This design was run with modified .lib files in place of the original ASAP7 PDK's. Gate delays, capacitances and power were changed (see the excerpt below), so these are not the results of the original ASAP7. The PDK's .lef, .gds and wire RC files are unchanged.

===== config.mk =====
export PLATFORM = asap7
export DESIGN_NAME = kv_csa_resolve_flat
export DESIGN_NICKNAME = d
export VERILOG_FILES = /design/src/rtl/kv_csa_resolve_pkg.sv /design/src/rtl/kv_csa_resolve_if.sv /design/src/rtl/kv_csa_resolve_cpa_slice.sv /design/src/rtl/kv_csa_resolve.sv /design/src/flat_wrapper.sv
export SDC_FILE = /design/constraint.sdc
export NUM_CORES = 1
export LEC_CHECK = 0
export ABC_AREA = 1
export ABC_CLOCK_PERIOD_IN_PS = 610
export BUFFER_PORTS_ARGS = -buffer_cell BUFx2_ASAP7_75t_R
export CAP_MARGIN = 20
export CORE_MARGIN = 1
export CORE_UTILIZATION = 25
export CORNER = TC
export DETAILED_ROUTE_END_ITERATION = 12
export GPL_ROUTABILITY_DRIVEN = 0
export GPL_TIMING_DRIVEN = 0
export SYNTH_ARGS = -nofsm -noshare
export SYNTH_HDL_FRONTEND = slang
export SYNTH_SLANG_ARGS = --single-unit
export TC_NLDM_LIB_FILES = /design/modified/asap7sc7p5t_AO_RVT_TT_nldm_211120.lib /design/modified/asap7sc7p5t_INVBUF_RVT_TT_nldm_220122.lib /design/modified/asap7sc7p5t_OA_RVT_TT_nldm_211120.lib /design/modified/asap7sc7p5t_SIMPLE_RVT_TT_nldm_211120.lib /design/modified/asap7sc7p5t_SEQ_RVT_TT_nldm_220123.lib

===== constraint.sdc =====
# times in ps, capacitances in fF
create_clock -name clk -period 610 [get_ports clk]
set_clock_uncertainty 15 [all_clocks]
set_input_delay 30.5 -clock clk [delete_from_list [all_inputs] [get_ports clk]]
set_output_delay 30.5 -clock clk [all_outputs]
set_load 0.5 [all_outputs]

===== src/rtl/kv_csa_resolve_pkg.sv =====
// kv_csa_pkg: shared state encoding and chunk-count helper for the carry-save resolver
package kv_csa_pkg;
  typedef enum logic [1:0] {
    KV_CSA_IDLE = 2'd0,
    KV_CSA_BUSY = 2'd1,
    KV_CSA_DONE = 2'd2
  } kv_csa_state_e;
  function automatic int kv_csa_nchunk(input int width, input int chunk);
    return (width + chunk - 1) / chunk;
  endfunction
endpackage


===== src/rtl/kv_csa_resolve_if.sv =====
// kv_csa_resolve_if: operand/result handshake bundle between the CSA tree and normalisation
interface kv_csa_resolve_if #(parameter int CSA_WIDTH = 32);
  localparam int OUT_W = CSA_WIDTH + 2;
  logic                 in_valid;
  logic                 in_ready;
  logic [CSA_WIDTH:0]   in_sum;
  logic [CSA_WIDTH-1:0] in_carry;
  logic                 kill;
  logic                 out_valid;
  logic                 out_ready;
  logic [OUT_W-1:0]     out_result;
  logic                 out_ovf;
  modport master (
    output in_valid, in_sum, in_carry, kill, out_ready,
    input  in_ready, out_valid, out_result, out_ovf
  );
  modport slave (
    input  in_valid, in_sum, in_carry, kill, out_ready,
    output in_ready, out_valid, out_result, out_ovf
  );
endinterface


===== src/rtl/kv_csa_resolve_cpa_slice.sv =====
// kv_cpa_slice: one CHUNK-bit ripple add, the only carry path a resolver cycle sees
module kv_cpa_slice #(parameter int CHUNK = 8) (
  input  logic [CHUNK-1:0] a,
  input  logic [CHUNK-1:0] b,
  input  logic             cin,
  output logic [CHUNK-1:0] s,
  output logic             cout
);
  assign {cout, s} = {1'b0, a} + {1'b0, b} + {{CHUNK{1'b0}}, cin};
endmodule


===== src/rtl/kv_csa_resolve.sv =====
// kv_csa_resolve: chunked multi-cycle carry-propagate add turning a sum/carry pair into binary
module kv_csa_resolve
  import kv_csa_pkg::*;
#(
  parameter int CSA_WIDTH = 32,
  parameter int CHUNK     = 8
) (
  input logic               clk,
  input logic               resetn,
  kv_csa_resolve_if.slave   bus
);
  localparam int OUT_W  = CSA_WIDTH + 2;
  localparam int NCHUNK = kv_csa_nchunk(OUT_W, CHUNK);
  localparam int PW     = NCHUNK * CHUNK;
  localparam int CW     = (NCHUNK > 1) ? $clog2(NCHUNK) : 1;
  kv_csa_state_e    state_q;
  logic [CW-1:0]    cnt_q;
  logic             cy_q;
  logic [PW-1:0]    a_q, b_q, acc_q, acc_d;
  logic [OUT_W-1:0] res_q;
  logic             ovf_q;
  logic [CHUNK-1:0] s;
  logic             cout;
  logic [PW:0]      ext;
  logic             accept, last;
  assign accept = (state_q == KV_CSA_IDLE) && bus.in_valid && !bus.kill;
  assign last   = (cnt_q == CW'(NCHUNK - 1));
  kv_cpa_slice #(.CHUNK(CHUNK)) u_slice (
    .a   (a_q[cnt_q*CHUNK +: CHUNK]),
    .b   (b_q[cnt_q*CHUNK +: CHUNK]),
    .cin (cy_q),
    .s   (s),
    .cout(cout)
  );
  // Splice the freshly resolved chunk into the working sum; the top carry rides above it
  always_comb begin
    acc_d = acc_q;
    acc_d[cnt_q*CHUNK +: CHUNK] = s;
    ext = {cout, acc_d};
  end
  // Operand capture at accept and working-sum update while busy; no reset needed
  always_ff @(posedge clk) begin
    if (accept) begin
      a_q <= PW'(bus.in_sum);
      b_q <= PW'({bus.in_carry, 1'b0});
    end
    if (state_q == KV_CSA_BUSY) acc_q <= acc_d;
  end
  // Control FSM; the delivered result only moves on entry to DONE
  always_ff @(posedge clk or negedge resetn) begin
    if (!resetn) begin
      state_q <= KV_CSA_IDLE;
      cnt_q   <= '0;
      cy_q    <= 1'b0;
      res_q   <= '0;
      ovf_q   <= 1'b0;
    end else begin
      case (state_q)
        KV_CSA_IDLE: if (accept) begin
          state_q <= KV_CSA_BUSY;
          cnt_q   <= '0;
          cy_q    <= 1'b0;
        end
        KV_CSA_BUSY: if (bus.kill) state_q <= KV_CSA_IDLE;
        else begin
          cy_q  <= cout;
          cnt_q <= cnt_q + 1'b1;
          if (last) begin
            state_q <= KV_CSA_DONE;
            res_q   <= acc_d[OUT_W-1:0];
            ovf_q   <= |ext[PW:OUT_W];
          end
        end
        KV_CSA_DONE: if (bus.kill || bus.out_ready) state_q <= KV_CSA_IDLE;
        default: state_q <= KV_CSA_IDLE;
      endcase
    end
  end
  assign bus.in_ready   = (state_q == KV_CSA_IDLE);
  assign bus.out_valid  = (state_q == KV_CSA_DONE);
  assign bus.out_result = res_q;
  assign bus.out_ovf    = ovf_q;
endmodule


===== src/flat_wrapper.sv =====
// flat-port wrapper written by rule: the top's interface ports become plain ports
module kv_csa_resolve_flat import kv_csa_pkg::*;
#(
  parameter int CSA_WIDTH = 32,
  parameter int CHUNK     = 8
)
  (clk, resetn, bus_in_valid, bus_in_sum, bus_in_carry, bus_kill, bus_out_ready, bus_in_ready, bus_out_valid, bus_out_result, bus_out_ovf);
  kv_csa_resolve_if #(.CSA_WIDTH(CSA_WIDTH)) bus_i ();
  input logic clk;
  input logic resetn;
  input wire logic [$bits(bus_i.in_valid)-1:0] bus_in_valid;
  input wire logic [$bits(bus_i.in_sum)-1:0] bus_in_sum;
  input wire logic [$bits(bus_i.in_carry)-1:0] bus_in_carry;
  input wire logic [$bits(bus_i.kill)-1:0] bus_kill;
  input wire logic [$bits(bus_i.out_ready)-1:0] bus_out_ready;
  output wire logic [$bits(bus_i.in_ready)-1:0] bus_in_ready;
  output wire logic [$bits(bus_i.out_valid)-1:0] bus_out_valid;
  output wire logic [$bits(bus_i.out_result)-1:0] bus_out_result;
  output wire logic [$bits(bus_i.out_ovf)-1:0] bus_out_ovf;
  assign bus_i.in_valid = bus_in_valid;
  assign bus_i.in_sum = bus_in_sum;
  assign bus_i.in_carry = bus_in_carry;
  assign bus_i.kill = bus_kill;
  assign bus_i.out_ready = bus_out_ready;
  assign bus_in_ready = bus_i.in_ready;
  assign bus_out_valid = bus_i.out_valid;
  assign bus_out_result = bus_i.out_result;
  assign bus_out_ovf = bus_i.out_ovf;
  kv_csa_resolve #(.CSA_WIDTH(CSA_WIDTH), .CHUNK(CHUNK)) u_core (.clk(clk), .resetn(resetn), .bus(bus_i));
endmodule

===== asap7_excerpts/config.mk =====
# Some lines of asap7/config.mk
# The design's config.mk overrides what is set with ?=.
export DONT_USE_CELLS          = *x1p*_ASAP7* *xp*_ASAP7*
export DONT_USE_CELLS          += SDF* ICG*
export MIN_ROUTING_LAYER       ?= M2
export MIN_CLK_ROUTING_LAYER   ?= M4
export MAX_ROUTING_LAYER       ?= M7

===== asap7_excerpts/tech.lef =====
# Some lines of asap7/lef/asap7_tech_1x_201209.lef
LAYER M2
  TYPE ROUTING ;
  DIRECTION HORIZONTAL ;
  WIDTH 0.018 ;
  PITCH 0.045 0.036 ;
END M2
LAYER M3
  TYPE ROUTING ;
  DIRECTION VERTICAL ;
  PITCH 0.036 ;
  WIDTH 0.018 ;
END M3
LAYER M4
  TYPE ROUTING ;
  DIRECTION HORIZONTAL ;
  PITCH 0.048 ;
  WIDTH 0.024 ;
END M4
LAYER M5
  TYPE ROUTING ;
  DIRECTION VERTICAL ;
  PITCH 0.048 ;
  WIDTH 0.024 ;
END M5
LAYER M6
  TYPE ROUTING ;
  DIRECTION HORIZONTAL ;
  PITCH 0.064 ;
  WIDTH 0.032 ;
END M6
LAYER M7
  TYPE ROUTING ;
  DIRECTION VERTICAL ;
  PITCH 0.064 ;
  WIDTH 0.032 ;
  TYPE ROUTING ;
  DIRECTION VERTICAL ;
END M7
# Some lines of asap7/lef/asap7sc7p5t_28_R_1x_220121a.lef
SITE asap7sc7p5t
  CLASS CORE ;
  SIZE 0.054 BY 0.270 ;
END asap7sc7p5t

===== asap7_excerpts/setRC.tcl =====
# Some lines of asap7/setRC.tcl
# kohm/um and fF/um, for estimates until the routed wires are extracted.
set_layer_rc -layer M2 -resistance 4.62311E-02 -capacitance 1.84542E-01
set_layer_rc -layer M3 -resistance 3.63251E-02 -capacitance 1.53955E-01
set_layer_rc -layer M4 -resistance 2.03083E-02 -capacitance 1.89434E-01
set_layer_rc -layer M5 -resistance 1.93005E-02 -capacitance 1.71593E-01
set_layer_rc -layer M6 -resistance 1.18619E-02 -capacitance 1.76146E-01
set_layer_rc -layer M7 -resistance 1.25311E-02 -capacitance 1.47030E-01
set_wire_rc -signal -resistance 3.23151E-02 -capacitance 1.73323E-01
set_wire_rc -clock -resistance 5.13971E-02 -capacitance 1.44549E-01

===== asap7_excerpts/modified/cells.lib =====
/* modified .lib: these are not the original PDK's values */
/* Excerpt of the modified library that the flow read. Cells: for some kinds of gate, the type with
   the most total area after synthesis of the first run. Some cells of the worst setup path after
   layout of the first run are included. Delay tables are given for some arcs of that path, cut to
   the rows and columns near its slews and loads. Further tables are examples, with their first few
   index points only. All files have the units and conditions of the first. Other cells, attributes
   and tables are omitted. */
/* /design/modified/asap7sc7p5t_AO_RVT_TT_nldm_211120.lib (modified) */
library (asap7sc7p5t_AO_RVT_TT_nldm_211120) {
  delay_model : table_lookup;
  capacitive_load_unit (1,ff);
  leakage_power_unit : "1pW";
  time_unit : "1ps";
  voltage_unit : "1V";
  nom_voltage : 0.7;
  lu_table_template (delay_template_7x7_x1) {
    variable_1 : input_net_transition;
    variable_2 : total_output_net_capacitance;
  }
  power_lut_template (power_template_7x7_x1) {
    variable_1 : input_transition_time;
    variable_2 : total_output_net_capacitance;
  }
  cell (AO21x1_ASAP7_75t_R) {
    area : 0.08748;
    leakage_power () {
      value : 140.746;
    }
    pin (Y) {
      direction : output;
      function : "(A1 * A2) + (B)";
      timing () {
        related_pin : "A1";
        timing_sense : positive_unate;
        timing_type : combinational;
        cell_rise (delay_template_7x7_x1) {
          index_1 ("10, 20");
          index_2 ("0.72, 1.44, 2.88");
          values ( \
            "18.4851, 21.8855, 28.0618", \
            "20.6007, 24.0048, 30.1936" \
          );
        }
      }
      internal_power () {
        related_pin : "B";
        when : "(!A1 * !A2)";
        rise_power (power_template_7x7_x1) {
          index_1 ("5, 10");
          index_2 ("0.72, 1.44, 2.88");
          values ( \
            "0.135436, 0.140869, 0.145316", \
            "0.129862, 0.134988, 0.139599" \
          );
        }
      }
    }
    pin (A1) {
      direction : input;
      capacitance : 0.600507;
      rise_capacitance : 0.600507;
      fall_capacitance : 0.591277;
    }
    pin (A2) {
      direction : input;
      capacitance : 0.615622;
      rise_capacitance : 0.615622;
      fall_capacitance : 0.615179;
    }
    pin (B) {
      direction : input;
      capacitance : 0.616396;
      rise_capacitance : 0.609671;
      fall_capacitance : 0.616396;
    }
  }
}
/* /design/modified/asap7sc7p5t_INVBUF_RVT_TT_nldm_220122.lib (modified) */
library (asap7sc7p5t_INVBUF_RVT_TT_nldm_211120) {
  lu_table_template (delay_template_7x7_x1) {
    variable_1 : input_net_transition;
    variable_2 : total_output_net_capacitance;
  }
  cell (BUFx12f_ASAP7_75t_R) {
    area : 0.26244;
    pin (Y) {
      direction : output;
      function : "A";
      timing () {
        related_pin : "A";
        timing_sense : positive_unate;
        timing_type : combinational;
        cell_fall (delay_template_7x7_x1) {
          index_1 ("10, 20");
          index_2 ("11.52, 23.04, 46.08");
          values ( \
            "21.9225, 26.1565, 33.6328", \
            "25.6593, 29.864, 37.3447" \
          );
        }
      }
    }
    pin (A) {
      direction : input;
      capacitance : 2.24916;
      rise_capacitance : 2.24916;
      fall_capacitance : 2.24775;
    }
  }
  cell (BUFx2_ASAP7_75t_R) {
    area : 0.0729;
    leakage_power () {
      value : 212.825;
    }
    pin (Y) {
      direction : output;
      function : "A";
    }
    pin (A) {
      direction : input;
      capacitance : 0.512908;
      rise_capacitance : 0.512908;
      fall_capacitance : 0.512861;
    }
  }
  cell (INVx1_ASAP7_75t_R) {
    area : 0.04374;
    leakage_power () {
      value : 121.758;
    }
    pin (Y) {
      direction : output;
      function : "!A";
      timing () {
        related_pin : "A";
        timing_sense : negative_unate;
        timing_type : combinational;
        cell_fall (delay_template_7x7_x1) {
          index_1 ("40, 80, 160");
          index_2 ("2.88, 5.76");
          values ( \
            "15.9791, 22.7819", \
            "21.5778, 30.6426", \
            "28.8376, 41.4234" \
          );
        }
      }
    }
    pin (A) {
      direction : input;
      capacitance : 0.570334;
      rise_capacitance : 0.570334;
      fall_capacitance : 0.570075;
    }
  }
}
/* /design/modified/asap7sc7p5t_OA_RVT_TT_nldm_211120.lib (modified) */
library (asap7sc7p5t_OA_RVT_TT_nldm_211120) {
  lu_table_template (delay_template_7x7_x1) {
    variable_1 : input_net_transition;
    variable_2 : total_output_net_capacitance;
  }
  cell (OAI21x1_ASAP7_75t_R) {
    area : 0.11664;
    leakage_power () {
      value : 184.912;
    }
    pin (Y) {
      direction : output;
      function : "(!A1 * !A2) + (!B)";
      timing () {
        related_pin : "A2";
        timing_sense : negative_unate;
        timing_type : combinational;
        cell_fall (delay_template_7x7_x1) {
          index_1 ("5, 10, 20");
          index_2 ("1.44, 2.88, 5.76");
          values ( \
            "7.42028, 10.4757, 16.5381", \
            "8.33085, 11.4027, 17.4727", \
            "9.98859, 13.2108, 19.2802" \
          );
        }
      }
    }
    pin (A1) {
      direction : input;
      capacitance : 1.57961;
      rise_capacitance : 1.57961;
      fall_capacitance : 1.55781;
    }
    pin (A2) {
      direction : input;
      capacitance : 1.35255;
      rise_capacitance : 1.35255;
      fall_capacitance : 1.35244;
    }
    pin (B) {
      direction : input;
      capacitance : 1.77598;
      rise_capacitance : 1.77294;
      fall_capacitance : 1.77598;
    }
  }
}
/* /design/modified/asap7sc7p5t_SIMPLE_RVT_TT_nldm_211120.lib (modified) */
library (asap7sc7p5t_SIMPLE_RVT_TT_nldm_211120) {
  lu_table_template (delay_template_7x7_x1) {
    variable_1 : input_net_transition;
    variable_2 : total_output_net_capacitance;
  }
  power_lut_template (power_template_7x7_x1) {
    variable_1 : input_transition_time;
    variable_2 : total_output_net_capacitance;
  }
  cell (AND2x2_ASAP7_75t_R) {
    area : 0.08748;
    leakage_power () {
      value : 184.237;
    }
    pin (Y) {
      direction : output;
      function : "(A * B)";
      timing () {
        related_pin : "A";
        timing_sense : positive_unate;
        timing_type : combinational;
        cell_rise (delay_template_7x7_x1) {
          index_1 ("5, 10");
          index_2 ("1.44, 2.88");
          values ( \
            "14.3238, 16.9651", \
            "15.2166, 17.85" \
          );
        }
      }
    }
    pin (A) {
      direction : input;
      capacitance : 0.584824;
      rise_capacitance : 0.584824;
      fall_capacitance : 0.568825;
    }
    pin (B) {
      direction : input;
      capacitance : 0.63685;
      rise_capacitance : 0.63649;
      fall_capacitance : 0.63685;
    }
  }
  cell (FAx1_ASAP7_75t_R) {
    area : 0.20412;
    leakage_power () {
      value : 407.403;
    }
    pin (CON) {
      direction : output;
      function : "(!A * !B) + (!A * !CI) + (!B * !CI)";
    }
    pin (SN) {
      direction : output;
      function : "(A * B * !CI) + (A * !B * CI) + (!A * B * CI) + (!A * !B * !CI)";
      timing () {
        related_pin : "A";
        timing_sense : non_unate;
        timing_type : combinational;
        cell_fall (delay_template_7x7_x1) {
          index_1 ("10, 20, 40");
          index_2 ("2.88, 5.76");
          values ( \
            "79.1951, 132.477", \
            "82.0774, 135.387", \
            "87.3636, 140.715" \
          );
        }
      }
    }
    pin (A) {
      direction : input;
      capacitance : 2.41159;
      rise_capacitance : 2.40674;
      fall_capacitance : 2.41159;
    }
    pin (B) {
      direction : input;
      capacitance : 2.63566;
      rise_capacitance : 2.63454;
      fall_capacitance : 2.63566;
    }
    pin (CI) {
      direction : input;
      capacitance : 1.97269;
      rise_capacitance : 1.96984;
      fall_capacitance : 1.97269;
    }
  }
  cell (NAND2x2_ASAP7_75t_R) {
    area : 0.1458;
    pin (Y) {
      direction : output;
      function : "(!A) + (!B)";
      timing () {
        related_pin : "B";
        timing_sense : negative_unate;
        timing_type : combinational;
        cell_fall (delay_template_7x7_x1) {
          index_1 ("10, 20, 40, 80");
          index_2 ("1.44, 2.88, 5.76, 11.52");
          values ( \
            "5.7961, 7.32844, 10.2775, 16.0723", \
            "7.25669, 9.29222, 12.5168, 18.2564", \
            "9.12926, 11.9464, 16.3366, 23.0494", \
            "11.3312, 15.0942, 21.0916, 30.326" \
          );
        }
      }
    }
    pin (A) {
      direction : input;
      capacitance : 1.88361;
      rise_capacitance : 1.88361;
      fall_capacitance : 1.81059;
    }
    pin (B) {
      direction : input;
      capacitance : 1.99873;
      rise_capacitance : 1.99738;
      fall_capacitance : 1.99873;
    }
  }
  cell (NAND3x1_ASAP7_75t_R) {
    area : 0.16038;
    leakage_power () {
      value : 260.879;
    }
    pin (Y) {
      direction : output;
      function : "(!A) + (!B) + (!C)";
    }
    pin (A) {
      direction : input;
      capacitance : 1.26771;
      rise_capacitance : 1.26664;
      fall_capacitance : 1.26771;
    }
    pin (B) {
      direction : input;
      capacitance : 1.23512;
      rise_capacitance : 1.23512;
      fall_capacitance : 1.18303;
    }
    pin (C) {
      direction : input;
      capacitance : 1.18384;
      rise_capacitance : 1.18384;
      fall_capacitance : 1.12682;
    }
  }
  cell (NOR2x1_ASAP7_75t_R) {
    area : 0.08748;
    leakage_power () {
      value : 193.668;
    }
    pin (Y) {
      direction : output;
      function : "(!A * !B)";
      timing () {
        related_pin : "B";
        timing_sense : negative_unate;
        timing_type : combinational;
        cell_rise (delay_template_7x7_x1) {
          index_1 ("5, 10, 20");
          index_2 ("1.44, 2.88");
          values ( \
            "6.69774, 10.1206", \
            "7.63764, 11.0234", \
            "9.49512, 12.9738" \
          );
        }
      }
      internal_power () {
        related_pin : "B";
        rise_power (power_template_7x7_x1) {
          index_1 ("5, 10, 20");
          index_2 ("0.72, 1.44");
          values ( \
            "0.193869, 0.197668", \
            "0.187722, 0.193569", \
            "0.183502, 0.186617" \
          );
        }
      }
    }
    pin (A) {
      direction : input;
      capacitance : 1.33181;
      rise_capacitance : 1.28178;
      fall_capacitance : 1.33181;
    }
    pin (B) {
      direction : input;
      capacitance : 1.35285;
      rise_capacitance : 1.35285;
      fall_capacitance : 1.34956;
    }
  }
  cell (OR4x1_ASAP7_75t_R) {
    area : 0.10206;
    leakage_power () {
      value : 120.805;
    }
    pin (Y) {
      direction : output;
      function : "(A) + (B) + (C) + (D)";
      timing () {
        related_pin : "A";
        timing_sense : positive_unate;
        timing_type : combinational;
        cell_rise (delay_template_7x7_x1) {
          index_1 ("5, 10");
          index_2 ("0.72, 1.44, 2.88");
          values ( \
            "11.3371, 13.9122, 18.8036", \
            "12.7608, 15.3238, 20.2196" \
          );
        }
      }
    }
    pin (A) {
      direction : input;
      capacitance : 0.703487;
      rise_capacitance : 0.703487;
      fall_capacitance : 0.699148;
    }
    pin (B) {
      direction : input;
      capacitance : 0.651189;
      rise_capacitance : 0.638467;
      fall_capacitance : 0.651189;
    }
    pin (C) {
      direction : input;
      capacitance : 0.646377;
      rise_capacitance : 0.633694;
      fall_capacitance : 0.646377;
    }
    pin (D) {
      direction : input;
      capacitance : 0.669334;
      rise_capacitance : 0.654655;
      fall_capacitance : 0.669334;
    }
  }
  cell (TIEHIx1_ASAP7_75t_R) {
    area : 0.04374;
    leakage_power () {
      value : 1.15742;
    }
    pin (H) {
      direction : output;
      function : "1";
    }
  }
  cell (XOR2x2_ASAP7_75t_R) {
    area : 0.16038;
    leakage_power () {
      value : 296.726;
    }
    pin (Y) {
      direction : output;
      function : "(A * !B) + (!A * B)";
      timing () {
        related_pin : "A";
        timing_sense : positive_unate;
        timing_type : combinational;
        when : "!B";
        cell_rise (delay_template_7x7_x1) {
          index_1 ("5, 10, 20");
          index_2 ("1.44, 2.88");
          values ( \
            "14.5583, 17.0273", \
            "15.3207, 17.788", \
            "16.7343, 19.1901" \
          );
        }
      }
    }
    pin (A) {
      direction : input;
      capacitance : 0.84717;
      rise_capacitance : 0.772015;
      fall_capacitance : 0.84717;
    }
    pin (B) {
      direction : input;
      capacitance : 0.894269;
      rise_capacitance : 0.894269;
      fall_capacitance : 0.88719;
    }
  }
}
/* /design/modified/asap7sc7p5t_SEQ_RVT_TT_nldm_220123.lib (modified) */
library (asap7sc7p5t_SEQ_RVT_TT_nldm_220123) {
  lu_table_template (delay_template_7x7) {
    variable_1 : input_net_transition;
    variable_2 : total_output_net_capacitance;
  }
  power_lut_template (passive_power_template_7x1) {
    variable_1 : input_transition_time;
  }
  cell (DFFASRHQNx1_ASAP7_75t_R) {
    area : 0.37908;
    pin (QN) {
      direction : output;
      function : "IQN";
      timing () {
        related_pin : "CLK";
        timing_sense : non_unate;
        timing_type : rising_edge;
        cell_fall (delay_template_7x7) {
          index_1 ("5, 10, 20, 40");
          index_2 ("0.72, 1.44");
          values ( \
            "37.6677, 41.8558", \
            "38.9, 43.0977", \
            "41.3173, 45.5162", \
            "45.3911, 49.595" \
          );
        }
      }
    }
    pin (CLK) {
      direction : input;
      capacitance : 0.462899;
      rise_capacitance : 0.462899;
      fall_capacitance : 0.461096;
    }
    pin (D) {
      direction : input;
      capacitance : 0.561679;
      rise_capacitance : 0.561679;
      fall_capacitance : 0.558755;
    }
    pin (RESETN) {
      direction : input;
      capacitance : 0.73979;
      rise_capacitance : 0.73979;
      fall_capacitance : 0.737324;
    }
    pin (SETN) {
      direction : input;
      capacitance : 1.07945;
      rise_capacitance : 1.07724;
      fall_capacitance : 1.07945;
    }
    ff (IQN,IQNN) {
      clear : "!SETN";
      clocked_on : "CLK";
      next_state : "!D";
      preset : "!RESETN";
    }
  }
  cell (DFFHQNx1_ASAP7_75t_R) {
    area : 0.2916;
    leakage_power () {
      value : 374.471;
    }
    pin (QN) {
      direction : output;
      function : "IQN";
    }
    pin (CLK) {
      direction : input;
      capacitance : 0.474736;
      rise_capacitance : 0.474467;
      fall_capacitance : 0.474736;
      internal_power () {
        when : "(!D * !QN)";
        fall_power (passive_power_template_7x1) {
          index_1 ("5, 10");
          values ( \
            "0.585314, 0.581813" \
          );
        }
      }
    }
    pin (D) {
      direction : input;
      capacitance : 0.558822;
      rise_capacitance : 0.558822;
      fall_capacitance : 0.555706;
    }
    ff (IQN,IQNN) {
      clocked_on : "CLK";
      next_state : "!D";
    }
  }
}

Results with the modified .lib:
The excerpt's cells in the synthesized netlist of the first run
- instances and area (library cell ; count ; total area (µm²)):
    DFFHQNx1 ; 99 ; 28.868
    DFFASRHQNx1 ; 41 ; 15.542
    NOR2x1 ; 164 ; 14.347
    AO21x1 ; 137 ; 11.985
    NAND3x1 ; 55 ; 8.821
    OAI21x1 ; 31 ; 3.616
    INVx1 ; 76 ; 3.324
    NAND2x2 ; 22 ; 3.208
    BUFx2 ; 28 ; 2.041
    XOR2x2 ; 6 ; 0.962
    BUFx12f ; 3 ; 0.787
    FAx1 ; 3 ; 0.612
    AND2x2 ; 3 ; 0.262
    OR4x1 ; 1 ; 0.102
    TIEHIx1 ; 1 ; 0.044
    types not in the excerpt (19) ; 129 ; 13.661
    total ; 799 ; 108.184

Cell delays on the worst setup path of the routed design of the first run
Loads are pin plus wire capacitance. Wire resistance can move a delay away from a plain table lookup.
- kind: register to register
- launch clock arrival: 89.8 ps
- arcs (library cell ; pins ; edge in and out ; input wire delay (ps) ; input slew (ps) ; output load (fF) ; cell delay (ps) ; output arrival (ps)):
    DFFASRHQNx1 ; CLK to QN ; rise to fall ; 0.0 ; 16.1 ; 1.34 ; 43.9 ; 133.7
    BUFx6f ; A to Y ; fall to fall ; 0.1 ; 19.2 ; 6.47 ; 25.0 ; 158.8
    BUFx12f ; A to Y ; fall to fall ; 1.0 ; 13.8 ; 17.34 ; 24.3 ; 184.1
    NAND2x2 ; A to Y ; fall to rise ; 1.6 ; 19.3 ; 15.21 ; 29.4 ; 215.0
    OA22x2 ; A2 to Y ; rise to rise ; 1.5 ; 54.6 ; 1.64 ; 25.9 ; 242.4
    AO21x1 ; A1 to Y ; rise to rise ; 0.3 ; 10.3 ; 2.04 ; 24.4 ; 267.1
    OAI21x1 ; B to Y ; rise to fall ; 0.2 ; 23.2 ; 2.92 ; 15.0 ; 282.3
    FAx1 ; B to CON ; fall to rise ; 0.3 ; 19.9 ; 2.25 ; 37.1 ; 319.7
    INVx1 ; A to Y ; rise to fall ; 0.1 ; 57.3 ; 4.22 ; 21.9 ; 341.6
    NOR3x1 ; C to Y ; fall to rise ; 0.2 ; 27.5 ; 1.38 ; 11.9 ; 353.8
    NOR2x1 ; A to Y ; rise to fall ; 0.1 ; 13.1 ; 1.45 ; 8.4 ; 362.2
    NOR2x1 ; B to Y ; fall to rise ; 0.1 ; 9.5 ; 1.53 ; 7.7 ; 370.0
    OAI21x1 ; A2 to Y ; rise to fall ; 0.2 ; 11.1 ; 3.17 ; 12.0 ; 382.2
    NAND2x1 ; B to Y ; fall to rise ; 0.6 ; 22.2 ; 3.34 ; 17.6 ; 400.4
    NAND2x2 ; B to Y ; rise to fall ; 0.2 ; 25.5 ; 3.12 ; 10.2 ; 410.8
    NAND2x1 ; B to Y ; fall to rise ; 0.2 ; 12.1 ; 1.43 ; 9.7 ; 420.6
    NAND2x1 ; B to Y ; rise to fall ; 0.2 ; 14.3 ; 1.28 ; 7.6 ; 428.4
    AOI22x1 ; A1 to Y ; fall to rise ; 0.1 ; 9.1 ; 2.45 ; 20.6 ; 449.1
    FAx1 ; A to SN ; rise to fall ; 0.1 ; 32.5 ; 4.40 ; 109.7 ; 558.9
    AO21x1 ; A1 to Y ; fall to fall ; 1.5 ; 130.9 ; 1.73 ; 50.1 ; 610.5
    AO21x1 ; A1 to Y ; fall to fall ; 0.2 ; 19.8 ; 0.60 ; 24.6 ; 635.3
- arrival: 635.3 ps
- required time: 678.0 ps
- path slack: 42.7 ps

Results with the modified .lib:
==> results of run 1 <==
layout by cell type (no fill, tap or decap), types with 2 or more instances in the layout:
cell and instances:
AND2x2 3, AND3x1 3, AO21x1 137, AO32x1 2, AOI21x1 3, BUFx10 18, BUFx12f 3, BUFx2 342
BUFx24 3, BUFx3 7, BUFx4 2, BUFx6f 7, DFFASRHQNx1 41, DFFHQNx1 99, FAx1 3, INVx1 76
INVx2 4, INVx3 5, NAND2x1 70, NAND2x2 22, NAND3x1 55, NOR2x1 164, NOR2x2 2, NOR3x1 12
OA21x2 2, OA22x2 7, OAI21x1 31, OAI22x1 3, TIEHIx1 41, XOR2x2 6
worst max-delay path, stage by stage (launching register included):
cell	delay, ps
DFFASRHQNx1	44
BUFx6f	25
BUFx12f	24
NAND2x2	29
OA22x2	26
AO21x1	24
OAI21x1	15
FAx1	37
INVx1	22
NOR3x1	12
NOR2x1	8
NOR2x1	8
OAI21x1	12
NAND2x1	18
NAND2x2	10
NAND2x1	10
NAND2x1	8
AOI22x1	21
FAx1	110
AO21x1	50
AO21x1	25
cell type report:
class,instances,area (µm²),area share
plain buffers,46,4.564,0.03189
clock buffers,26,5.526,0.03861
clock inverters,6,0.4811,0.003362
inverters,80,3.558,0.02486
multi-input cells,532,55.61,0.3885
flip-flops and latches,140,44.41,0.3103
well taps,152,4.432,0.03097
tie cells,41,1.793,0.01253
repair buffers,312,22.74,0.1589
stage by stage:
step                      setup slack, ps    util  instances  hold slack [ps]
after floorplan                     127.9       -        839           0.2628
after global placement              44.74  0.2869       1097            24.01
after detailed placement            46.04  0.2869       1097            24.65
after CTS                           40.31  0.3360       1333          0.06695
after global routing                13.93  0.3363       1335           0.2202
final                               42.65  0.3363       1335            5.454
cell families (layout without fill, tap and decap cells):
logic type,Yosys count,after routing,share of synthesized area
XOR/XNOR,6,6,0.008895
adder cells (fa/ha/maj),3,3,0.005660
buffers and inverters,126,470,0.07507
AO/OA/AOI/OAI,188,188,0.1683
flip-flops,140,140,0.4105
other,1,41,0.0004043
AND/OR/NAND/NOR,335,335,0.3311
registers in the layout, indices dropped and copies added, names as in the netlist:
signal and flops:
u_core.cnt_q 3, u_core.cy_q 1, u_core.acc_q 34, u_core.bus.out_result 34
u_core.state_q 2, u_core.bus.out_ovf 1, u_core.a_q 33, u_core.b_q 32
timing repair:
| action | in CTS | in global routing |
|---|---|---|
| setup buffers | 0 | 0 |
| endpoints found under the hold margin | 113 | 2 |
| hold buffers | 204 | 2 |
routing by layer:
| metal | vias to the layer above | share of wire | GRT usage | routed length (µm) |
|---|---|---|---|---|
| M7 | - | 0 | 0 | 0 |
| M6 | 0 | 0 | 0 | 0 |
| M5 | 0 | 0.021 | 0.01357 | 54 |
| M4 | 60 | 0.078 | 0.02095 | 201 |
| M3 | 337 | 0.48 | 0.1200 | 1226 |
| M2 | 4355 | 0.42 | 0.1424 | 1080 |
| M1 | 3254 | - | - | - |
power by group through the flow:
stage | Combinational [mW] | Clock, mW | Sequential [mW]
3_3_place_gp | 0.702 | 0 | 0.490
3_5_place_dp | 0.707 | 0 | 0.490
6_report | 0.750 | 0.331 | 0.482
4_1_cts | 0.755 | 0.333 | 0.482
2_1_floorplan | 0.603 | 0 | 0.484
5_1_grt | 0.789 | 0.342 | 0.487
path summary, 6_finish.rpt:
| kind | from | end | slack, ps |
|---|---|---|---|
| min | bus_in_carry[11] | u_core.b_q[12] | 5 |
| max reg2reg | u_core.cnt_q[0] | u_core.bus.out_result[31] | 43 |
| max in group asynchronous | resetn | u_core.bus.out_result[16] | 532 |
| min reg2reg | u_core.acc_q[27] | u_core.acc_q[27] | 25 |
| max | u_core.cnt_q[0] | u_core.bus.out_result[31] | 43 |
| min in group asynchronous | resetn | u_core.bus.out_result[29] | 7 |
==> flow_metrics.tcl, run 1 <==
set metrics [dict create \
    status "completed" \
    synth_common_cells "NOR2x1, AO21x1, DFFHQNx1, INVx1, NAND2x1" \
    worst_ep_arrival_time_ps 635 \
    io_buffer_count 106 \
    combPwrFrac 0.480 \
    setup_viol_count_final 0 \
    cts.htree.levels 4 \
    cts_sinks 140 \
    min_path_cells 5 \
    synth.avg_cell_area_um2 0.1354 \
    hold_viol 0 \
    slew_viol_final 0 \
    drv_cap 0 \
    initial_core_util 0.2542 \
    ys.flop_type "DFFHQNx1" \
    synth_area_leaders "DFFHQNx1, DFFASRHQNx1, NOR2x1, AO21x1, NAND3x1" \
    worst_ep_required_time_ps 678 \
    clkTransAtPathRegs_ps 17 \
    drive_above_1_share 0.3719 \
    die_h_um 22.80 \
    grt_max_degree 42 \
    cts-root-buf "BUFx4" \
    grt_setup_unrepaired "false" \
    grt_pass1_vias 7820 \
    antenna_cells 0 \
    p_int_uw 960.6 \
    p_leak_nw 198.3 \
    netlist_area_um2 108.2 \
    drc 0 \
    die_x_um 22.80 \
    p_sw_uw 602.2 \
    core_area_um2 425.5 \
    syn_to_final_growth_pct 32.29 \
    swShare 0.3853 \
    track_usage 0.06091 \
    tritoncts "done" \
    placementRows 76 \
    ys_seq_area_frac 0.4105 \
    io_pins 107 \
    min_path_type "input pin to flip-flop" \
    ys_ff_latch 140 \
    clock_power_share 0.212 \
    overflow 0 \
    fill_cells 1989 \
    tightest_slew_ps 190.5 \
    yosysMostFrequentCell "NOR2x1" \
    relSlewSlack 0.4046 \
    power_density_nw_per_um2 10920 \
    power_mw 1.563 \
    vias 8006 \
    dieArea_um2 519.9 \
    sequentialPowerShare 0.308 \
    drt_wl_total_um 2563 \
    dr.pass1.iters 4 \
    drt_iter0_markers 105 \
    routedWlPerCell_um 1.920 \
    cts_resized 0 \
    via_per_inst 5.997 \
    nets 1243 \
    crit_path_start_kind "flip-flop" \
    yosys.area.top_type_share 0.2668 \
    setup_tns_ps 0 \
    dpl-instance-area_um2 122.1 \
    clk_latency_ps 91 \
    max_freq_mhz 1763 \
    yosysWarnings 1 \
    ant_nets 0 \
    reg2reg_depth 20 \
    period_minus_slack_ps 567.3 \
    cts_buffers 17 \
    path_max_fanout 10 \
    vdd.ir_drop.worst_uv 4047 \
    synth.largest_area_cell "DFFHQNx1" \
    synthArstFlopShare 0.2929 \
    design_area_um2 143.1 \
    grt_pass1_wl_um 4032 \
    clockBufferDepth 2 \
    synth_cells 799 \
    post-route-period-util 0.9301 \
    synth_cell_types 34 \
    worstSetupPathType "flip-flop to flip-flop" \
    dp_hpwl_um 1892 \
    cp-end-kind "flip-flop" \
]
(Power assumes the default switching activity.)
==> inputs of run 2 (changes only) <==
--- a/config.mk
+++ b/config.mk
@@ -6,15 +6,16 @@
 export NUM_CORES = 1
 export LEC_CHECK = 0
 export ABC_AREA = 1
-export ABC_CLOCK_PERIOD_IN_PS = 610
+export ABC_CLOCK_PERIOD_IN_PS = 555
 export BUFFER_PORTS_ARGS = -buffer_cell BUFx2_ASAP7_75t_R
 export CAP_MARGIN = 20
 export CORE_MARGIN = 1
-export CORE_UTILIZATION = 25
+export CORE_UTILIZATION = 59
 export CORNER = TC
 export DETAILED_ROUTE_END_ITERATION = 12
 export GPL_ROUTABILITY_DRIVEN = 0
 export GPL_TIMING_DRIVEN = 0
+export PLACE_DENSITY = 0.82
 export SYNTH_ARGS = -nofsm -noshare
 export SYNTH_HDL_FRONTEND = slang
 export SYNTH_SLANG_ARGS = --single-unit
==> constraint.sdc (replaced) <==
# times in ps, capacitances in fF
create_clock -name clk -period 555 [get_ports clk]
set_clock_uncertainty 15 [all_clocks]
set_input_delay 27.75 -clock clk [delete_from_list [all_inputs] [get_ports clk]]
set_output_delay 27.75 -clock clk [all_outputs]
set_load 0.5 [all_outputs]
Results with the modified .lib:
==> flow_metrics.tcl, run 2 (synthesized netlist as in run 1, its figures left out) <==
set metrics [dict create \
    r2r-start "u_core.cnt_q[2]" \
    syn_to_final_growth_pct 31.44 \
    layout.cells.non_filler 1283 \
    final_cell_mix "BUFx2, NOR2x1, AO21x1" \
    dieArea_um2 241.5 \
    worst_ep_required_time_ps 613 \
    die_x_um 15.54 \
    clock_power_share 0.205 \
    placementRows 49 \
    dp_cells 1043 \
    relSlewSlack 0.3974 \
    drt_wl_total_um 2541 \
    overflow 0 \
    period_minus_slack_ps 519.5 \
    cts-root-buf "BUFx4" \
    tightest_slew_ps 192.8 \
    setup_viol_count_final 0 \
    grt_pass1_vias 8143 \
    cts.htree.levels 4 \
    m4WireLength_um 241 \
    p_leak_nw 198.7 \
    clockBufferDepth 2 \
    wl_m3_um 1344 \
    vdd.ir_drop.worst_uv 4226 \
    routedWlPerCell_um 1.981 \
    grt_setup_unrepaired "false" \
    antenna_cells 0 \
    io_buffer_count 106 \
    ant_nets 0 \
    status "completed" \
    die_h_um 15.54 \
    hold_ws_ps 2.795 \
    io_pins 107 \
    worstSetupPathType "flip-flop to flip-flop" \
    worstHoldStart "bus_in_sum[27]" \
    dpl-instance-area_um2 120.5 \
    crit_path_start_kind "flip-flop" \
    path_max_fanout 10 \
    drt_iter0_markers 143 \
    power_mw 1.718 \
    via_per_inst 6.587 \
    combPwrFrac 0.486 \
    grt_pass1_wl_um 4044 \
    p_int_mw 1.042 \
    design_area_um2 142.2 \
    reg2reg_setup_slack_ps 36 \
    core_area_um2 178.6 \
    worst_ep_arrival_time_ps 578 \
    clk_latency_ps 91 \
    cp-end-kind "flip-flop" \
    sequentialPowerShare 0.309 \
    tritoncts "done" \
    hold_viol 0 \
    nets 1245 \
    dp_hpwl_um 1550 \
    clkTransAtPathRegs_ps 17 \
    cts_resized 0 \
    slew_viol_final 0 \
    vias 8451 \
    dr.pass1.iters 4 \
    drc 0 \
    cp-startpoint "u_core.cnt_q[2]" \
    initial_core_util 0.6057 \
    track_usage 0.1307 \
    final_common_cell "BUFx2" \
    power_density_nw_per_um2 12080 \
    max_freq_mhz 1925 \
    grt_max_degree 42 \
    cts_sinks 140 \
    swShare 0.3933 \
    postLayoutCoreUtil 0.7962 \
    drive_above_1_share 0.3730 \
    min_path_type "input pin to flip-flop" \
    post-route-period-util 0.9360 \
    wl_m2_um 848 \
    p_sw_uw 675.5 \
    cts_buffers 17 \
    drv_cap 0 \
]
## run 2: layout make-up
class | count | area (µm²)
Timing Repair Buffer | 314 | 22.91
Fill cell | 755 | 36.41
Tie cell | 41 | 1.793
Multi-Input combinational cell | 532 | 55.61
Buffer | 46 | 4.564
Tap cell | 98 | 2.858
Clock buffer | 22 | 4.913
Clock inverter | 10 | 1.589
Inverter | 80 | 3.558
Sequential cell | 140 | 44.41
## run 2: power groups by stage
stage | logic [mW] | clock network [mW] | registers (mW)
6_report | 0.834 | 0.352 | 0.531
4_1_cts | 0.825 | 0.350 | 0.530
3_5_place_dp | 0.765 | 0 | 0.538
3_3_place_gp | 0.757 | 0 | 0.537
5_1_grt | 0.868 | 0.361 | 0.536
2_1_floorplan | 0.663 | 0 | 0.532
## run 2: path summary, 6_finish.rpt
| check | endpoint | cells past startpoint |
|---|---|---|
| min in group asynchronous | u_core.bus.out_result[21] | 3 |
| setup / recovery | u_core.bus.out_result[23] | 20 |
| max in group asynchronous | u_core.bus.out_result[16] | 3 |
| hold reg to reg | u_core.acc_q[27] | 1 |
| hold / removal | u_core.a_q[27] | 5 |
| setup reg to reg | u_core.bus.out_result[23] | 20 |
## run 2: critical path: stages, from the launching register on
cell and delay (ps):
DFFASRHQNx1 40, BUFx3 32, INVx1 24, BUFx3 45, AO21x1 32, OAI21x1 15, FAx1 37, INVx1 22
NOR3x1 12, NOR2x1 8, NOR2x1 8, OAI21x1 12, NAND2x1 18, NAND2x2 10, NAND2x1 9, NAND2x1 7
AOI22x1 22, FAx1 51, BUFx3 30, AO21x1 25, AO21x1 20
## run 2: repair_timing
action                                 in CTS  in global routing
endpoints found under the hold margin     113                  3
setup buffers                               1                  0
setup endpoints to repair                   8                  0
hold buffers                              204                  3
## run 2: metal layers
| metal | vias to the layer above | track usage | part of all wire |
|---|---|---|---|
| M1 | 3259 | - | - |
| M2 | 4521 | 0.2645 | 0.33 |
| M3 | 563 | 0.2887 | 0.53 |
| M4 | 108 | 0.03831 | 0.095 |
| M5 | 0 | 0.04148 | 0.043 |
| M6 | 0 | 0 | 0 |
| M7 | - | 0 | 0 |
## run 2: through the flow
stage               setup slack [ps]  setup TNS [ps]
detailed placement            -7.922          -50.21
global placement              -8.431          -52.96
CTS                            39.03               0
finish                         35.51               0
global route                   17.26               0
floorplan                      72.85               0
==> inputs of run 3 (changes only) <==
--- a/config.mk
+++ b/config.mk
@@ -9,13 +9,15 @@
 export ABC_CLOCK_PERIOD_IN_PS = 555
 export BUFFER_PORTS_ARGS = -buffer_cell BUFx2_ASAP7_75t_R
 export CAP_MARGIN = 20
-export CORE_MARGIN = 1
+export CORE_ASPECT_RATIO = 1.25
+export CORE_MARGIN = 1.5
 export CORE_UTILIZATION = 59
 export CORNER = TC
 export DETAILED_ROUTE_END_ITERATION = 12
 export GPL_ROUTABILITY_DRIVEN = 0
 export GPL_TIMING_DRIVEN = 0
 export PLACE_DENSITY = 0.82
+export RECOVER_POWER = 50
 export SYNTH_ARGS = -nofsm -noshare
 export SYNTH_HDL_FRONTEND = slang
 export SYNTH_SLANG_ARGS = --single-unit
Results with the modified .lib:
==> flow_metrics.tcl, run 3 (synthesized netlist as in run 1, its figures left out) <==
set metrics [dict create \
    grt_setup_unrepaired "false" \
    worst_ep_arrival_time_ps 587 \
    cp_slowest_stage_delay_ps 55 \
    track_usage 0.1168 \
    path_cells "BUFx3 > INVx1 > BUFx3 > AO21x1 > OAI21x1 > FAx1 > INVx1 > NOR3x1 > NOR2x1 > NOR2x1 > OAI21x1 > NAND2x1 > NAND2x2 > NAND2x1 > NAND2x1 > AOI22x1 > FAx1 > BUFx3 > AO21x1 > AO21x1" \
    drt_iter0_markers 157 \
    clkTransAtPathRegs_ps 18 \
    fill_cells 740 \
    multi_input_area_um2 55.61 \
    antenna_cells 0 \
    drc 0 \
    cp_slowest_cell "FAx1" \
    hold_viol 0 \
    p_leak_nw 197.4 \
    vias 8369 \
    dieArea_um2 274.1 \
    dpl-instance-area_um2 120.9 \
    final_common_cell "BUFx2" \
    ant_nets 0 \
    dr.pass1.iters 4 \
    core_area_um2 179.6 \
    relSlewSlack 0.4028 \
    clockBufferDepth 2 \
    regArea_um2 44.41 \
    grt_pass1_wl_um 4106 \
    dp_hpwl_um 1610 \
    setup_viol_count_final 0 \
    cts.htree.levels 4 \
    final_cell_mix "BUFx2, NOR2x1, AO21x1" \
    worstSetupPathType "flip-flop to flip-flop" \
    design_area_um2 142.2 \
    cts_buffers 17 \
    status "completed" \
    syn_to_final_growth_pct 31.40 \
    nets 1256 \
    min_path_type "input pin to flip-flop" \
    cp-end-kind "flip-flop" \
    cpLargestDelayFamily "buffers and inverters" \
    vdd.ir_drop.worst_uv 3999 \
    cts-root-buf "BUFx4" \
    initial_core_util 0.6023 \
    crit_path_start_kind "flip-flop" \
    cts_resized 0 \
    grt_pass1_vias 8220 \
    tritoncts "done" \
    max_freq_mhz 1895 \
    tightest_slew_ps 191.1 \
    die_x_um 15.11 \
    grt_max_degree 42 \
    via_per_inst 6.408 \
    overflow 0 \
    worst_ep_required_time_ps 614 \
    placementRows 55 \
    path_buf_inv 5 \
    io_buffer_count 106 \
    slew_viol_final 0 \
    routedWlPerCell_um 1.992 \
    period_minus_slack_ps 527.8 \
    path_max_fanout 10 \
    die_h_um 18.14 \
    dp_cells 1055 \
    io_pins 107 \
    power_density_nw_per_um2 11830 \
    drv_cap 0 \
    drt_wl_total_um 2601 \
    setup_tns_ps 0 \
    layout.cells.non_filler 1306 \
    clk_latency_ps 91 \
    drive_above_1_share 0.3788 \
    cts_sinks 140 \
    power_mw 1.681 \
    post-route-period-util 0.9509 \
]
run 3: cell types whose count changed in the layout (fill, tap and decap cells not counted), moves of 2 or more:
cell          before  now
BUFx24             3    1
BUFx2            341  355
CKINVDCx6p67       2    0
BUFx3              8    5
BUFx4f             2    4
run 3: path summary, 6_finish.rpt:
kind | slack, ps | start | cells after the start | to
max | 27 | u_core.cnt_q[2] | 20 | u_core.bus.out_result[7]
min | 3 | bus_in_carry[3] | 5 | u_core.b_q[4]
max reg2reg | 27 | u_core.cnt_q[2] | 20 | u_core.bus.out_result[7]
min reg2reg | 24 | u_core.acc_q[19] | 1 | u_core.acc_q[19]
max in group asynchronous | 478 | resetn | 3 | u_core.bus.out_result[16]
min in group asynchronous | 5 | resetn | 3 | u_core.bus.out_result[30]
run 3: report_power, final:
part,internal [mW],switching [mW]
clock network,0.190,0.123
registers,0.449,0.0826
logic,0.372,0.464
run 3: area by class of cell:
type	instances	share of cell area
timing repair buffer	325	0.1668
tap	110	0.02256
clock buffer	23	0.03077
multi-input combinational	532	0.3912
tie	41	0.01262
clock inverter	9	0.006872
sequential	140	0.3124
inverter	80	0.02503
buffer	46	0.03179
run 3: layer usage:
layer | wire [µm] | track usage
M7 | 0 | 0
M6 | 0 | 0
M5 | 81 | 0.03058
M4 | 210 | 0.03064
M3 | 1451 | 0.2756
M2 | 859 | 0.2241
run 3: worst register-to-register path, stage delays in order (launching register included):
cell and delay (ps):
DFFASRHQNx1 41, BUFx3 33, INVx1 25, BUFx3 45
AO21x1 32, OAI21x1 16, FAx1 40, INVx1 23
NOR3x1 12, NOR2x1 8, NOR2x1 8, OAI21x1 12
NAND2x1 18, NAND2x2 11, NAND2x1 9, NAND2x1 8
AOI22x1 22, FAx1 55, BUFx3 31, AO21x1 28
AO21x1 21
run 3: through the flow:
stage	hold slack [ps]	util	worst slack, ps
final	2.702	0.7914	27.24
after global routing	1.703	0.7914	12.78
after CTS	-0.5973	0.7916	36.28
after detailed placement	24.48	0.6729	-10.23
after global placement	23.99	0.6729	-8.681
after floorplan	-2.487	-	72.85
run 3: timing repair:
action / 4_1_cts / 5_1_grt
setup buffers: 1 / 0
endpoints found under the hold margin: 114 / 0
setup endpoints to repair: 8 / 0
hold buffers: 218 / 0
